===== src/rtl/match_pe_scheduler.sv =====
// -----------------------------------------------------------------------------
// match_pe_scheduler
//
// Feeds match requests into a single match_pe_pipeline and owns that pipeline's
// scoreboard. Each accepted request takes one scoreboard entry and is issued as
// PE-width compare chunks. While a chunk matches completely, the entry is issued
// again at the next offset. The accumulated length saturates at MAX_MATCH_LEN.
// Results retire strictly in request-acceptance order through a small FIFO of
// entry indices.
//
// Entry life cycle: FREE -> INFLIGHT -> (EXTEND -> INFLIGHT)* -> DONE -> FREE
//
// Ports
//   clk, rst_n            clock, asynchronous active-low reset
//   req_*                 request in (valid/ready), head and history address
//   pe_valid/idx/last/    registered single-cycle issue into the pipeline
//   pe_head/history_addr
//   pe_o_*                pipeline result: valid, echoed last, idx, chunk length
//   rsp_*                 in-order retired result (valid/ready), total length and
//                         the request's original history address
//   busy                  at least one entry is not FREE
//
// Optional build macro: MATCH_SCHED_PERF_EN
//   Adds perf_issue_cnt, perf_ext_cnt and perf_retire_cnt (32-bit, wrapping).
//   They count issue pulses, EXTEND transitions and rsp handshakes.
// -----------------------------------------------------------------------------
module match_pe_scheduler #(
    parameter int SCOREBOARD_ENTRY_INDEX = 2,
    parameter int ADDR_W                 = 32,
    parameter int PE_WIDTH_LOG2          = 4,
    parameter int MAX_MATCH_LEN          = 64,
    parameter int LEN_W                  = 8
) (
    input  logic                              clk,
    input  logic                              rst_n,
    input  logic                              req_valid,
    output logic                              req_ready,
    input  logic [ADDR_W-1:0]                 req_head_addr,
    input  logic [ADDR_W-1:0]                 req_history_addr,
    output logic                              pe_valid,
    output logic [SCOREBOARD_ENTRY_INDEX-1:0] pe_idx,
    output logic                              pe_last,
    output logic [ADDR_W-1:0]                 pe_head_addr,
    output logic [ADDR_W-1:0]                 pe_history_addr,
    input  logic                              pe_o_valid,
    input  logic                              pe_o_last,
    input  logic [SCOREBOARD_ENTRY_INDEX-1:0] pe_o_idx,
    input  logic [PE_WIDTH_LOG2:0]            pe_o_match_len,
    output logic                              rsp_valid,
    input  logic                              rsp_ready,
    output logic [LEN_W-1:0]                  rsp_match_len,
    output logic [ADDR_W-1:0]                 rsp_history_addr,
    output logic                              busy
`ifdef MATCH_SCHED_PERF_EN
    ,
    output logic [31:0]                       perf_issue_cnt,
    output logic [31:0]                       perf_ext_cnt,
    output logic [31:0]                       perf_retire_cnt
`endif
);

    localparam int IDX_W = SCOREBOARD_ENTRY_INDEX;
    localparam int E     = 1 << IDX_W;
    localparam int CNT_W = IDX_W + 1;
    // One spare bit so acc_len + chunk (or + PW) never wraps before saturation.
    localparam int SUM_W = LEN_W + 1;

    localparam logic [SUM_W-1:0] MAX_LEN_S = SUM_W'(MAX_MATCH_LEN);
    localparam logic [SUM_W-1:0] PW_S      = SUM_W'(1 << PE_WIDTH_LOG2);

    localparam logic [1:0] ST_FREE     = 2'd0;
    localparam logic [1:0] ST_INFLIGHT = 2'd1;
    localparam logic [1:0] ST_EXTEND   = 2'd2;
    localparam logic [1:0] ST_DONE     = 2'd3;

    // Scoreboard entries
    logic [1:0]        state_q [E];
    logic [1:0]        state_d [E];
    logic [ADDR_W-1:0] head_q  [E];
    logic [ADDR_W-1:0] head_d  [E];
    logic [ADDR_W-1:0] hist_q  [E];
    logic [ADDR_W-1:0] hist_d  [E];
    logic [LEN_W-1:0]  acc_q   [E];
    logic [LEN_W-1:0]  acc_d   [E];

    // Order queue: entry indices in acceptance order
    logic [IDX_W-1:0]  order_q [E];
    logic [IDX_W-1:0]  order_d [E];
    logic [IDX_W-1:0]  rd_ptr_q, rd_ptr_d;
    logic [IDX_W-1:0]  wr_ptr_q, wr_ptr_d;
    logic [CNT_W-1:0]  cnt_q, cnt_d;

    // Holds req_ready low until the first edge after reset is released.
    logic              ready_en_q, ready_en_d;

    // Registered outputs
    logic              pe_valid_q, pe_valid_d;
    logic [IDX_W-1:0]  pe_idx_q, pe_idx_d;
    logic              pe_last_q, pe_last_d;
    logic [ADDR_W-1:0] pe_head_q, pe_head_d;
    logic [ADDR_W-1:0] pe_hist_q, pe_hist_d;
    logic              rsp_valid_q, rsp_valid_d;
    logic [LEN_W-1:0]  rsp_len_q, rsp_len_d;
    logic [ADDR_W-1:0] rsp_hist_q, rsp_hist_d;

    // Scan results
    logic              any_free, any_ext, any_busy;
    logic [IDX_W-1:0]  free_idx, ext_idx;

    // Per-cycle events
    logic              req_fire, rsp_fire, issue_fire, ext_fire;
    logic [IDX_W-1:0]  issue_idx;
    logic [ADDR_W-1:0] issue_head, issue_hist;
    logic [LEN_W-1:0]  issue_acc;
    logic [SUM_W-1:0]  res_sum;
    logic [IDX_W-1:0]  head_ent, next_head_ent;

    // NOTE: every variable written in an always_comb gets a default first, so no path can infer a latch.
    always_comb begin
        any_free = 1'b0;
        any_ext  = 1'b0;
        any_busy = 1'b0;
        free_idx = '0;
        ext_idx  = '0;
        // Scan downward so the lowest matching index is the last one written.
        for (int i = E - 1; i >= 0; i--) begin
            if (state_q[i] == ST_FREE) begin
                any_free = 1'b1;
                free_idx = IDX_W'(i);
            end else begin
                any_busy = 1'b1;
            end
            if (state_q[i] == ST_EXTEND) begin
                any_ext = 1'b1;
                ext_idx = IDX_W'(i);
            end
        end
    end

    // A pending extension always beats a new request, so acceptance is shut off
    // while any entry waits in EXTEND.
    assign req_ready = ready_en_q && any_free && !any_ext;
    assign req_fire  = req_valid && req_ready;
    assign rsp_fire  = rsp_valid_q && rsp_ready;
    assign head_ent  = order_q[rd_ptr_q];

    // NOTE: next-state logic uses blocking '=' in always_comb; only the clocked block uses '<='.
    always_comb begin
        for (int i = 0; i < E; i++) begin
            state_d[i] = state_q[i];
            head_d[i]  = head_q[i];
            hist_d[i]  = hist_q[i];
            acc_d[i]   = acc_q[i];
            order_d[i] = order_q[i];
        end
        rd_ptr_d      = rd_ptr_q;
        wr_ptr_d      = wr_ptr_q;
        ready_en_d    = 1'b1;
        pe_valid_d    = 1'b0;
        pe_idx_d      = pe_idx_q;
        pe_last_d     = pe_last_q;
        pe_head_d     = pe_head_q;
        pe_hist_d     = pe_hist_q;
        rsp_valid_d   = 1'b0;
        rsp_len_d     = rsp_len_q;
        rsp_hist_d    = rsp_hist_q;
        res_sum       = '0;
        ext_fire      = 1'b0;
        issue_fire    = 1'b0;
        issue_idx     = '0;
        issue_head    = '0;
        issue_hist    = '0;
        issue_acc     = '0;
        next_head_ent = '0;

        // Retire: the head entry is DONE whenever rsp_valid_q is set.
        if (rsp_fire) begin
            state_d[head_ent] = ST_FREE;
            rd_ptr_d          = rd_ptr_q + IDX_W'(1);
        end

        // Result: only an INFLIGHT entry accepts it; others drop it silently.
        if (pe_o_valid && (state_q[pe_o_idx] == ST_INFLIGHT)) begin
            res_sum = {1'b0, acc_q[pe_o_idx]} + SUM_W'(pe_o_match_len);
            if (res_sum > MAX_LEN_S) begin
                res_sum = MAX_LEN_S;
            end
            acc_d[pe_o_idx] = res_sum[LEN_W-1:0];
            if ((SUM_W'(pe_o_match_len) == PW_S) && !pe_o_last && (res_sum < MAX_LEN_S)) begin
                state_d[pe_o_idx] = ST_EXTEND;
                ext_fire          = 1'b1;
            end else begin
                state_d[pe_o_idx] = ST_DONE;
            end
        end

        // Issue: re-issue an extension, else start a fresh request at offset 0.
        // The issued entry is EXTEND or FREE, so it never collides with the
        // result (INFLIGHT) or retire (DONE) entry above.
        if (any_ext) begin
            issue_fire = 1'b1;
            issue_idx  = ext_idx;
            issue_head = head_q[ext_idx];
            issue_hist = hist_q[ext_idx];
            issue_acc  = acc_q[ext_idx];
        end else if (req_fire) begin
            issue_fire        = 1'b1;
            issue_idx         = free_idx;
            issue_head        = req_head_addr;
            issue_hist        = req_history_addr;
            head_d[free_idx]  = req_head_addr;
            hist_d[free_idx]  = req_history_addr;
            acc_d[free_idx]   = '0;
            order_d[wr_ptr_q] = free_idx;
            wr_ptr_d          = wr_ptr_q + IDX_W'(1);
        end

        if (issue_fire) begin
            state_d[issue_idx] = ST_INFLIGHT;
            pe_valid_d         = 1'b1;
            pe_idx_d           = issue_idx;
            pe_head_d          = issue_head + ADDR_W'(issue_acc);
            pe_hist_d          = issue_hist + ADDR_W'(issue_acc);
            pe_last_d          = ({1'b0, issue_acc} + PW_S) >= MAX_LEN_S;
        end

        // rsp_valid follows the head entry's next state, so it rises the cycle
        // after the entry turns DONE and drops right after its handshake.
        next_head_ent = order_d[rd_ptr_d];
        if ((cnt_d != '0) && (state_d[next_head_ent] == ST_DONE)) begin
            rsp_valid_d = 1'b1;
            rsp_len_d   = acc_d[next_head_ent];
            rsp_hist_d  = hist_d[next_head_ent];
        end
    end

    // Queue occupancy equals the number of non-FREE entries, so pushes never
    // find the queue full.
    assign cnt_d = cnt_q + CNT_W'(req_fire) - CNT_W'(rsp_fire);

    // NOTE: the scoreboard is only E entries deep, so its storage is reset along with the control state; every output is X-free straight out of reset.
    always_ff @(posedge clk or negedge rst_n) begin
        if (!rst_n) begin
            for (int i = 0; i < E; i++) begin
                state_q[i] <= ST_FREE;
                head_q[i]  <= '0;
                hist_q[i]  <= '0;
                acc_q[i]   <= '0;
                order_q[i] <= '0;
            end
            rd_ptr_q    <= '0;
            wr_ptr_q    <= '0;
            cnt_q       <= '0;
            ready_en_q  <= 1'b0;
            pe_valid_q  <= 1'b0;
            pe_idx_q    <= '0;
            pe_last_q   <= 1'b0;
            pe_head_q   <= '0;
            pe_hist_q   <= '0;
            rsp_valid_q <= 1'b0;
            rsp_len_q   <= '0;
            rsp_hist_q  <= '0;
        end else begin
            for (int i = 0; i < E; i++) begin
                state_q[i] <= state_d[i];
                head_q[i]  <= head_d[i];
                hist_q[i]  <= hist_d[i];
                acc_q[i]   <= acc_d[i];
                order_q[i] <= order_d[i];
            end
            rd_ptr_q    <= rd_ptr_d;
            wr_ptr_q    <= wr_ptr_d;
            cnt_q       <= cnt_d;
            ready_en_q  <= ready_en_d;
            pe_valid_q  <= pe_valid_d;
            pe_idx_q    <= pe_idx_d;
            pe_last_q   <= pe_last_d;
            pe_head_q   <= pe_head_d;
            pe_hist_q   <= pe_hist_d;
            rsp_valid_q <= rsp_valid_d;
            rsp_len_q   <= rsp_len_d;
            rsp_hist_q  <= rsp_hist_d;
        end
    end

    assign pe_valid         = pe_valid_q;
    assign pe_idx           = pe_idx_q;
    assign pe_last          = pe_last_q;
    assign pe_head_addr     = pe_head_q;
    assign pe_history_addr  = pe_hist_q;
    assign rsp_valid        = rsp_valid_q;
    assign rsp_match_len    = rsp_len_q;
    assign rsp_history_addr = rsp_hist_q;
    assign busy             = any_busy;

`ifdef MATCH_SCHED_PERF_EN
    logic [31:0] perf_issue_cnt_q, perf_issue_cnt_d;
    logic [31:0] perf_ext_cnt_q, perf_ext_cnt_d;
    logic [31:0] perf_retire_cnt_q, perf_retire_cnt_d;

    always_comb begin
        perf_issue_cnt_d  = perf_issue_cnt_q + 32'(issue_fire);
        perf_ext_cnt_d    = perf_ext_cnt_q + 32'(ext_fire);
        perf_retire_cnt_d = perf_retire_cnt_q + 32'(rsp_fire);
    end

    always_ff @(posedge clk or negedge rst_n) begin
        if (!rst_n) begin
            perf_issue_cnt_q  <= '0;
            perf_ext_cnt_q    <= '0;
            perf_retire_cnt_q <= '0;
        end else begin
            perf_issue_cnt_q  <= perf_issue_cnt_d;
            perf_ext_cnt_q    <= perf_ext_cnt_d;
            perf_retire_cnt_q <= perf_retire_cnt_d;
        end
    end

    assign perf_issue_cnt  = perf_issue_cnt_q;
    assign perf_ext_cnt    = perf_ext_cnt_q;
    assign perf_retire_cnt = perf_retire_cnt_q;
`endif

endmodule


===== config.mk =====
export PLATFORM = asap7
export DESIGN_NAME = match_pe_scheduler
export DESIGN_NICKNAME = d
export VERILOG_FILES = /design/src/rtl/match_pe_scheduler.sv
export SDC_FILE = /design/constraint.sdc
export NUM_CORES = 1
export LEC_CHECK = 0
export BUFFER_PORTS_ARGS = -buffer_cell BUFx2_ASAP7_75t_R
export CORE_UTILIZATION = 35
export CORNER = TC
export CTS_CLUSTER_SIZE = 10
export DETAILED_ROUTE_END_ITERATION = 8
export RECOVER_POWER = 50
export SLEW_MARGIN = 0
export SYNTH_ARGS = -nofsm -noshare
export SYNTH_HDL_FRONTEND = slang
export SYNTH_SLANG_ARGS = --single-unit

===== constraint.sdc =====
# times in ps, capacitances in fF
create_clock -name clk -period 940 [get_ports clk]
set_input_delay 141 -clock clk [delete_from_list [all_inputs] [get_ports clk]]
set_output_delay 141 -clock clk [all_outputs]
set_load 0.5 [all_outputs]

Word-level counts from Yosys, hierarchy flattened
Index checks and enable logic that the tools add are counted.
{"block": "totals", "regBits": 421, "latch_bits": 0, "ramBits": 0, "romBits": 0, "output_inout_bits": 111, "wordCells": 199, "mem_count": 0}
{"block": "classes", "n_addsub": 8, "multipliers": 0, "n_div": 0, "n_lt_le_gt_ge": 17, "n_eq_ne": 7, "shift": 0, "mux": 93, "bitwise": 21, "n_reduce_logical": 21}
{"cell": "32-bit 2-to-1 mux", "count": 14}
{"cell": "128-bit bitwise mux", "count": 2}
{"cell": "128-bit 2-to-1 mux", "count": 2}
{"cell": "32-bit binary-select mux with 2-bit select", "count": 3}
{"cell": "8-bit 2-to-1 mux", "count": 15}
{"cell": "32-bit by 8-bit adder with 32-bit output", "count": 2}
{"cell": "32-bit demux with 2-bit select", "count": 1}
{"cell": "8-bit binary-select mux with 2-bit select", "count": 3}
{"cell": "2-bit 2-to-1 mux", "count": 23}
{"cell": "32-bit AND", "count": 1}
{"cell": "32-bit bitwise mux", "count": 1}
{"cell": "8-bit demux with 2-bit select", "count": 2}
{"cell": "32-bit NOT", "count": 1}
{"cell": "3-bit >= comparator, second input constant", "count": 9}
{"cell": "2-bit NOT with 3-bit output", "count": 9}
{"cell": "9-bit 2-to-1 mux", "count": 2}
{"cell": "2-bit binary-select mux with 2-bit select", "count": 4}
{"cell": "2-bit demux with 2-bit select", "count": 4}
{"cell": "1-bit 2-to-1 mux", "count": 16}
{"cell": "3-bit by 1-bit less-than comparator with 1-bit output, second input constant", "count": 5}
{"cell": "1-bit logical AND", "count": 13}
{"cell": "2-bit == test, second input constant", "count": 5}
{"cell": "8-bit by 5-bit adder with 9-bit output", "count": 1}
{"cell": "8-bit by 5-bit adder with 9-bit output, second input constant", "count": 1}
{"cell": "other kinds (20)", "count": 28}

Logic depth before layout (Yosys ltp)
Gate-level depths: netlist (run 1).
{"block": "logic_depth", "word_depth": 24, "depth_mapped": 21, "ltp_nobuf": 16}

Least setup slack after synthesis (run 1)
Ideal clock, no wire load.
{"block": "synth_path", "path_type": "reg-to-reg", "startpoint": "register state_q[3] in the netlist's numbering", "endpoint": "register rsp_len_q[0], in the netlist rsp_match_len[0]", "setup_ps": 8.3, "arrival_ps": 683.5, "required_time_ps": 931.7, "setup_slack_ps": 248.2, "stages_incl_launch_ff": 22, "n_path_buf": 7, "period_less_slack_ps": 691.8, "path_cell_list": "DFFASRHQNx1 -> INVx1 -> AO22x1 -> BUFx2 -> OR4x1 -> BUFx2 -> BUFx2 -> BUFx2 -> BUFx2 -> BUFx2 -> BUFx2 -> AND2x2 -> FAx1 -> XNOR2x2 -> OR3x1 -> AND3x1 -> AND3x1 -> OAI22x1 -> INVx1 -> AND3x1 -> AO222x2 -> OR2x2"}
{"element": "from (decl)", "line_no": "77", "source": "logic [1:0] state_q [E];"}
{"element": "from (signal, indexed assignment)", "line_no": "265", "source": "state_q[i] <= state_d[i];"}
{"element": "2-bit == test or 2-bit zero test (tied branches)", "line_no": "133, 127"}
{"element": "1-bit 2-to-1 mux (on tied branches) (3 in series)", "line_no": "133, 127"}
{"element": "1-bit zero test or 1-bit logical AND (tied branches)", "line_no": "142", "source": "assign req_ready = ready_en_q && any_free && !any_ext;"}
{"element": "1-bit logical AND (*)", "line_no": "142"}
{"element": "1-bit logical AND (*)", "line_no": "143", "source": "assign req_fire = req_valid && req_ready;"}
{"element": "3-bit by 1-bit adder with 3-bit output (*)", "line_no": "239", "source": "assign cnt_d = cnt_q + CNT_W'(req_fire) - CNT_W'(rsp_fire);"}
{"element": "3-bit by 1-bit subtractor with 3-bit output (*)", "line_no": "239"}
{"element": "net cnt_d[2]", "line_no": "91", "source": "logic [CNT_W-1:0] cnt_q, cnt_d;"}
{"element": "3-bit nonzero test (*)", "line_no": "230", "source": "if ((cnt_d != '0) && (state_d[next_head_ent] == ST_DONE)) begin"}
{"element": "1-bit logical AND (*)", "line_no": "230"}
{"element": "to (signal assigned)", "line_no": "281", "source": "rsp_len_q <= rsp_len_d;"}
{"element": "to (decl)", "line_no": "103", "source": "logic [LEN_W-1:0] rsp_len_q, rsp_len_d;"}
Mark *: on every way through the listed nets, which the timed path passes. The rest lies on a longest branch. The select of a mux whose other input is x is not followed.
A chain may end at the register's enable or synchronous reset.

Worst setup path after layout (run 1)
{"block": "layout_path", "startpoint": "register state_q[2] in the netlist's numbering", "endpoint": "register pe_hist_q[24], in the netlist pe_history_addr[24]"}
{"block": "layout_via", "elab_chain_cells": 10}
{"element": "2-bit == test or 2-bit zero test (tied branches)", "line_no": "133, 127"}
{"element": "2-bit 2-to-1 mux (tied with other cells) (3 in series)", "line_no": "133", "source": "if (state_q[i] == ST_EXTEND) begin"}
{"element": "2-bit NOT with 3-bit output (implied by the code) (tied with other cells)", "line_no": "204, 205"}
{"element": "32-bit binary-select mux with 2-bit select (tied with other cells)", "line_no": "204", "source": "issue_hist = hist_q[ext_idx];"}
{"element": "32-bit 2-to-1 mux (implied by the code) (tied with other cells) (2 in series)", "line_no": "204"}
{"element": "32-bit 2-to-1 mux or 8-bit 2-to-1 mux (tied branches)", "line_no": "200", "source": "if (any_ext) begin"}
{"element": "32-bit by 8-bit adder with 32-bit output", "line_no": "223", "source": "pe_hist_d = issue_hist + ADDR_W'(issue_acc);"}
{"element": "to (signal assigned)", "line_no": "279", "source": "pe_hist_q <= pe_hist_d;"}
{"element": "to (decl)", "line_no": "101", "source": "logic [ADDR_W-1:0] pe_hist_q, pe_hist_d;"}
Parallel ways exist; a longest one is shown, timed or not. The select of a mux whose other input is x is not followed.

==> out/metrics.csv, run 1 <==
metric,value,unit
outcome,"finished, violations left",
violations,"capacitance limit, slew limit",
worstSetupPathType,reg2reg,
placed_cells,3412,
start_util,35.3,%
slew_headroom,-105,%
grt_overflow_total,0,
r2r_start,state_q[2],
holdPathEnd,pe_head_addr[17],
drc,0,
routedWlPerCell,2.90,microns
io_pins,188,
grtUsageTotal,9.79,%
cts_sinks,421,
timing.setup.tns,0,ps
yosys_warnings,1,
worst_r2r_endpoint,pe_history_addr[24],
p_leak,0.287,uW
m3_length,4750,microns
drive_above_1_share,29.5,%
die_h,34.6,microns
irDropWorstVdd,4350,uV
ctsHoldBuffers,0,
nets,3242,
startpoint_type,flip-flop,
die_w,34.6,microns
cts_resized,0,
r2r_slack,188,ps
cts_made_buffers,48,
final_max_slew_viol_count,378,
fin_cells,3465,
crit_path_max_fanout,54,
syn-cell-area,372,sq um
reg2reg_depth,15,
synth-seq-cells,421,
rows,120,
fp.coreArea,1060,sq um
synthDistinctLibCells,45,
io_buffers,187,
powerDensity,9890,nW/um^2
setup.worst_path.end_class,flip-flop,
wirelength,10100,microns
grt_max_degree,139,
grt_pass1_vias,23800,
min_from,pe_head_addr[17],
wl_m4,1120,microns
seq_area_frac_synth,42.9,%
hold_path_class,reg2reg,
n_antenna_cell,0,
cts_tree,done,
mostFrequentLayoutCells,"AO21x1, TIEHIx1, DFFASRHQNx1",
root_buffer,BUFx8,
wl_m2,3840,microns
nFillCells,5195,
hold_violations,0,
grt_pass1_wl,14600,microns
vias_per_cell,7.96,
clk_latency,103,ps
clockBufferDepth,3,
required,1016,ps
dieArea,1200,sq um
dr.pass1.iters,4,
syn_avg_cell_area,0.138,sq um
period_needed,752,ps
htree_levels,2,
cts_setup_buffers,0,
finalSetupViolCount,0,
drtAntennaViolNets,0,
drt_first_iter_violations,734,
area.sequential,160,sq um
hold_depth,1,
layout_commonest_cell,AO21x1,
clk_pin_slew,12,ps
worst_pin_slew,656,ps
critPathArrivalTime,827,ps
fin_crit_sh,80.0,%
fin_skew,13.0,ps
gp_congestion,0.566,
hpwl,6590,microns
cap_viol_max_count,3,
holdWs,56.7,ps
vias,27600,
area_growth,11.7,%
fmax,1330,MHz
multiInputGateArea,186,sq um
synthCells,2688,
grt_setup_unrepaired,false,
## report_power, final
part | internal (uW) | total, uW | switching, uW | leakage (uW)
clock | 340 | 562 | 223 | 0.0243
combinational | 1220 | 2420 | 1200 | 0.186
sequential | 946 | 1120 | 178 | 0.0767
## worst max-delay path by stage
stage	startpoint	cells past startpoint	end
after floorplan	state_q[3]	21	rsp_match_len[0]
after global placement	pe_o_idx[1]	18	rsp_match_len[2]
after CTS	state_q[2]	15	pe_history_addr[24]
after detailed placement	pe_o_idx[1]	18	rsp_match_len[4]
after global routing	state_q[2]	15	pe_history_addr[24]
final	state_q[2]	15	pe_history_addr[24]
## final cells by class
class	instances	share of cell area, %
Sequential cell	421	38.4
Tap cell	301	2.11
Timing Repair Buffer	226	4.24
Clock inverter	3	0.147
Tie cell	422	4.44
Inverter	211	2.23
Clock buffer	50	3.62
Multi-Input combinational cell	1831	44.8
## critical path: stages, from the launching register on
cell and delay (ps):
DFFASRHQNx1 88, INVx2 24, OA211x2 75, OAI21x1 68, BUFx6f 49, AO221x1 44
OA211x2 43, INVx1 18, FAx1 27, MAJx2 35, MAJx2 31, OA211x2 42
OR4x1 60, OR4x1 46, XOR2x2 35, AO21x2 15
## cells by family after synthesis
kind of cell | Yosys count | synth area share [%]
compound gates | 925 | 26.8
xor+xnor | 67 | 2.89
fa+ha+maj | 18 | 0.713
buf+inv | 435 | 7.02
flops | 421 | 42.9
other cells | 1 | 0.0117
simple gates | 821 | 19.7
## registers in the layout, indices dropped and copies added (netlist names)
| name | cells |
|---|---|
| rsp_valid | 1 |
| state_q | 8 |
| pe_history_addr | 32 |
| wr_ptr_q | 2 |
| hist_q | 128 |
| order_q | 8 |
| head_q | 128 |
| acc_q | 32 |
| pe_last | 1 |
| pe_head_addr | 32 |
| pe_idx | 2 |
| rsp_match_len | 8 |
| rsp_history_addr | 32 |
| pe_valid | 1 |
| rd_ptr_q | 2 |
| ready_en_q | 1 |
| cnt_q | 3 |
## cell usage after synthesis (all sizes together)
master,count,area share (%)
XOR2,28,1.2
DFFASRHQN,421,43
AOI22,3,0.12
OA222,31,1.5
AOI211,13,0.61
AO32,32,1.0
OR2,40,0.94
NAND2,239,5.6
XNOR2,39,1.7
AND5,4,0.13
AO33,5,0.20
OA211,122,3.8
OA22,2,0.078
AO22,7,0.25
AOI221,1,0.055
NAND3,1,0.043
AND4,3,0.082
AO31,5,0.31
AO21,432,10
BUF,224,4.5
OR4,27,0.74
FA,4,0.22
MAJ,14,0.49
OAI22,10,0.39
AND2,184,4.3
NOR3,9,0.39
AO221,29,1.1
AO222,5,0.23
TIEHI,1,0.012
OAI21,33,1.0
AND3,101,2.4
AO211,15,0.94
OR3,60,1.4
OA33,1,0.039
OA21,160,4.4
INV,211,2.5
OR5,5,0.16
NOR2,148,3.5
AOI21,19,0.60
## through the flow
| step | total power (uW) | setup WS (ps) | area, sq um | utilization (%) |
|---|---|---|---|---|
| 3_5_place_dp | 3550 | 162 | 401 | 38.0 |
| 5_1_grt | 4260 | 173 | 416 | 39.4 |
| 3_3_place_gp | 3540 | 168 | 401 | 38.0 |
| 2_1_floorplan | 3170 | 248 | 391 | - |
| 4_1_cts | 4110 | 197 | 416 | 39.5 |
| 6_report | 4110 | 188 | 416 | 39.4 |
## layer usage
layer | part of all wire [%] | GRT usage [%] | vias up
M1 | - | - | 9769
M2 | 38 | 23.9 | 15800
M3 | 47 | 19.1 | 1828
M4 | 11 | 2.72 | 208
M5 | 3.5 | 2.35 | 0
M6 | 0 | 0 | 0
M7 | 0 | 0 | -
Note: power is estimated with default switching activity, not from simulation.
==> inputs of run 2 (changes only) <==
==> constraint.sdc (replaced) <==
# times in ps, capacitances in fF
create_clock -name clk -period 722 [get_ports clk]
set_input_delay 108.3 -clock clk [delete_from_list [all_inputs] [get_ports clk]]
set_output_delay 108.3 -clock clk [all_outputs]
set_load 0.5 [all_outputs]
==> run 2 against run 1 <==
Compared with the run above:
- largest cell class unchanged
- worst hold slack worse by 27 ps
- the flow still finishes with violations (capacitance limit, slew limit)
- sequential share of layout area is 0.32 points lower
- critical endpoint unchanged
- first-iteration DRC count is 18% higher
- final area is 0.84% higher
==> out/metrics.csv, run 2 (synthesis results as in run 1) <==
metric,value,unit,change
outcome,"finished, violations left",,unchanged
violations,"capacitance limit, slew limit",,unchanged
worstSetupPathType,reg2reg,,unchanged
wirelength,10000,microns,was 10100 microns
nets,3267,,was 3242
final_max_slew_viol_count,209,,was 378
cts_resized,0,,unchanged
slew_headroom,-69.8,%,was -105%
worst_r2r_endpoint,pe_history_addr[24],,unchanged
place_ws,54.7,ps,was 162 ps
drt_first_iter_violations,863,,was 734
gp_congestion,0.585,,was 0.566
cts_made_buffers,48,,unchanged
r2r_slack,38,ps,was 188 ps
cts_setup_buffers,0,,unchanged
p_leak,0.292,uW,was 0.287 uW
grt_setup_unrepaired,false,,unchanged
irDropWorstVdd,7490,uV,was 4350 uV
mostFrequentLayoutCells,"AO21x1, TIEHIx1, DFFASRHQNx1",,unchanged
start_util,35.3,%,unchanged
grtUsageTotal,9.75,%,was 9.79%
io_buffers,187,,unchanged
required,802,ps,was 1016 ps
layout_commonest_cell,AO21x1,,unchanged
r2r_start,state_q[0],,was state_q[2]
grt_max_degree,118,,was 139
fin_crit_sh,94.7,%,was 80.0%
grt_pass1_wl,14700,microns,was 14600 microns
cp-endpoint,pe_history_addr[24],,unchanged
area_growth,12.7,%,was 11.7%
startpoint_type,flip-flop,,unchanged
drtAntennaViolNets,0,,unchanged
rows,120,,unchanged
hpwl,6710,microns,was 6590 microns
setup.worst_path.end_class,flip-flop,,unchanged
period_needed,684,ps,was 752 ps
finalSetupViolCount,0,,unchanged
ctsHoldBuffers,0,,unchanged
die_h,34.6,microns,unchanged
fin_skew,12.0,ps,was 13.0 ps
dr.pass1.iters,4,,unchanged
n_antenna_cell,0,,unchanged
dieArea,1200,sq um,unchanged
drc,0,,unchanged
hold_path_class,in2reg,,was reg2reg
reg_top3,"head_q: 128 flops, hist_q: 128 flops",,unchanged
cts_tree,done,,unchanged
io_pins,188,,unchanged
clockBufferDepth,3,,unchanged
powerDensity,12800,nW/um^2,was 9890 nW/um^2
drive_above_1_share,30.1,%,was 29.5%
cts_sinks,421,,unchanged
htree_levels,2,,unchanged
grt_pass1_vias,24000,,was 23800
reg2reg_depth,13,,was 15
vias_per_cell,7.90,,was 7.96
final_util,39.8,%,was 39.4%
worst_pin_slew,543,ps,was 656 ps
root_buffer,BUFx8,,unchanged
grt_overflow_total,0,,unchanged
cap_viol_max_count,1,,was 3
critPathArrivalTime,764,ps,was 827 ps
fmax,1460,MHz,was 1330 MHz
worst_slack,37.9,ps,was 188 ps
hold_violations,0,,unchanged
clk_pin_slew,12,ps,about the same
crit_path_max_fanout,14,,was 54
cp-startpoint,state_q[0],,was state_q[2]
clk_latency,106,ps,was 103 ps
fp.coreArea,1060,sq um,unchanged
die_w,34.6,microns,unchanged
p_total,5370,uW,was 4110 uW
timing.setup.tns,0,ps,unchanged
vias,27600,,about the same
routedWlPerCell,2.87,microns,was 2.90 microns
==> run 2: worst min path at each step <==
stage                       endpoint  slack, ps  cells after the start               from
finish                    head_q[25]         30                      2  req_head_addr[25]
global route              head_q[57]         25                      2  req_head_addr[25]
CTS                       hist_q[53]         23                      1              rst_n
detailed placement  pe_head_addr[21]         61                      1   pe_head_addr[21]
global placement    pe_head_addr[17]         60                      1   pe_head_addr[17]
floorplan           pe_head_addr[17]         55                      1   pe_head_addr[17]
==> run 2: layout make-up <==
cell class | instances | area [sq um]
Clock buffer | 49 | 14.7
Clock inverter | 4 | 1.75
Fill cell | 5256 | 636
Inverter | 211 | 9.27
Multi-Input combinational cell | 1831 | 186
Sequential cell | 421 | 160
Tap cell | 301 | 8.78
Tie cell | 422 | 18.5
Timing Repair Buffer | 251 | 20.3
==> run 2: stage by stage <==
step	hold WS (ps)	cell area (sq um)	instances
2_1_floorplan	54.7	391	3109
3_3_place_gp	59.7	403	3437
3_5_place_dp	60.8	403	3437
4_1_cts	22.7	420	3490
5_1_grt	24.7	419	3490
6_report	29.5	419	3490
==> run 2: critical path, cell delays in order (launching register included) <==
cell and delay, ps:
DFFASRHQNx1 92, AO22x1 50, OA21x2 33, AND4x1 89, BUFx3 60, NAND2x1 13, OA211x2 47, MAJx2 33
MAJx2 31, OA211x2 41, OR4x1 62, OR4x1 47, XOR2x2 35, AO21x2 15
==> run 2: where the power goes <==
group,total (uW),switching (uW),internal [uW]
logic,3170,1570,1610
clock network,740,299,441
registers,1460,231,1230
total,5370,2100,3280
==> run 2: metal layers <==
layer | up-vias | wire [microns] | track usage, %
M1 | 9819 | - | -
M2 | 15700 | 4010 | 24.8
M3 | 1789 | 4570 | 18.3
M4 | 235 | 1030 | 2.38
M5 | 2 | 396 | 2.61
M6 | 0 | 0 | 0
M7 | - | 0 | 0
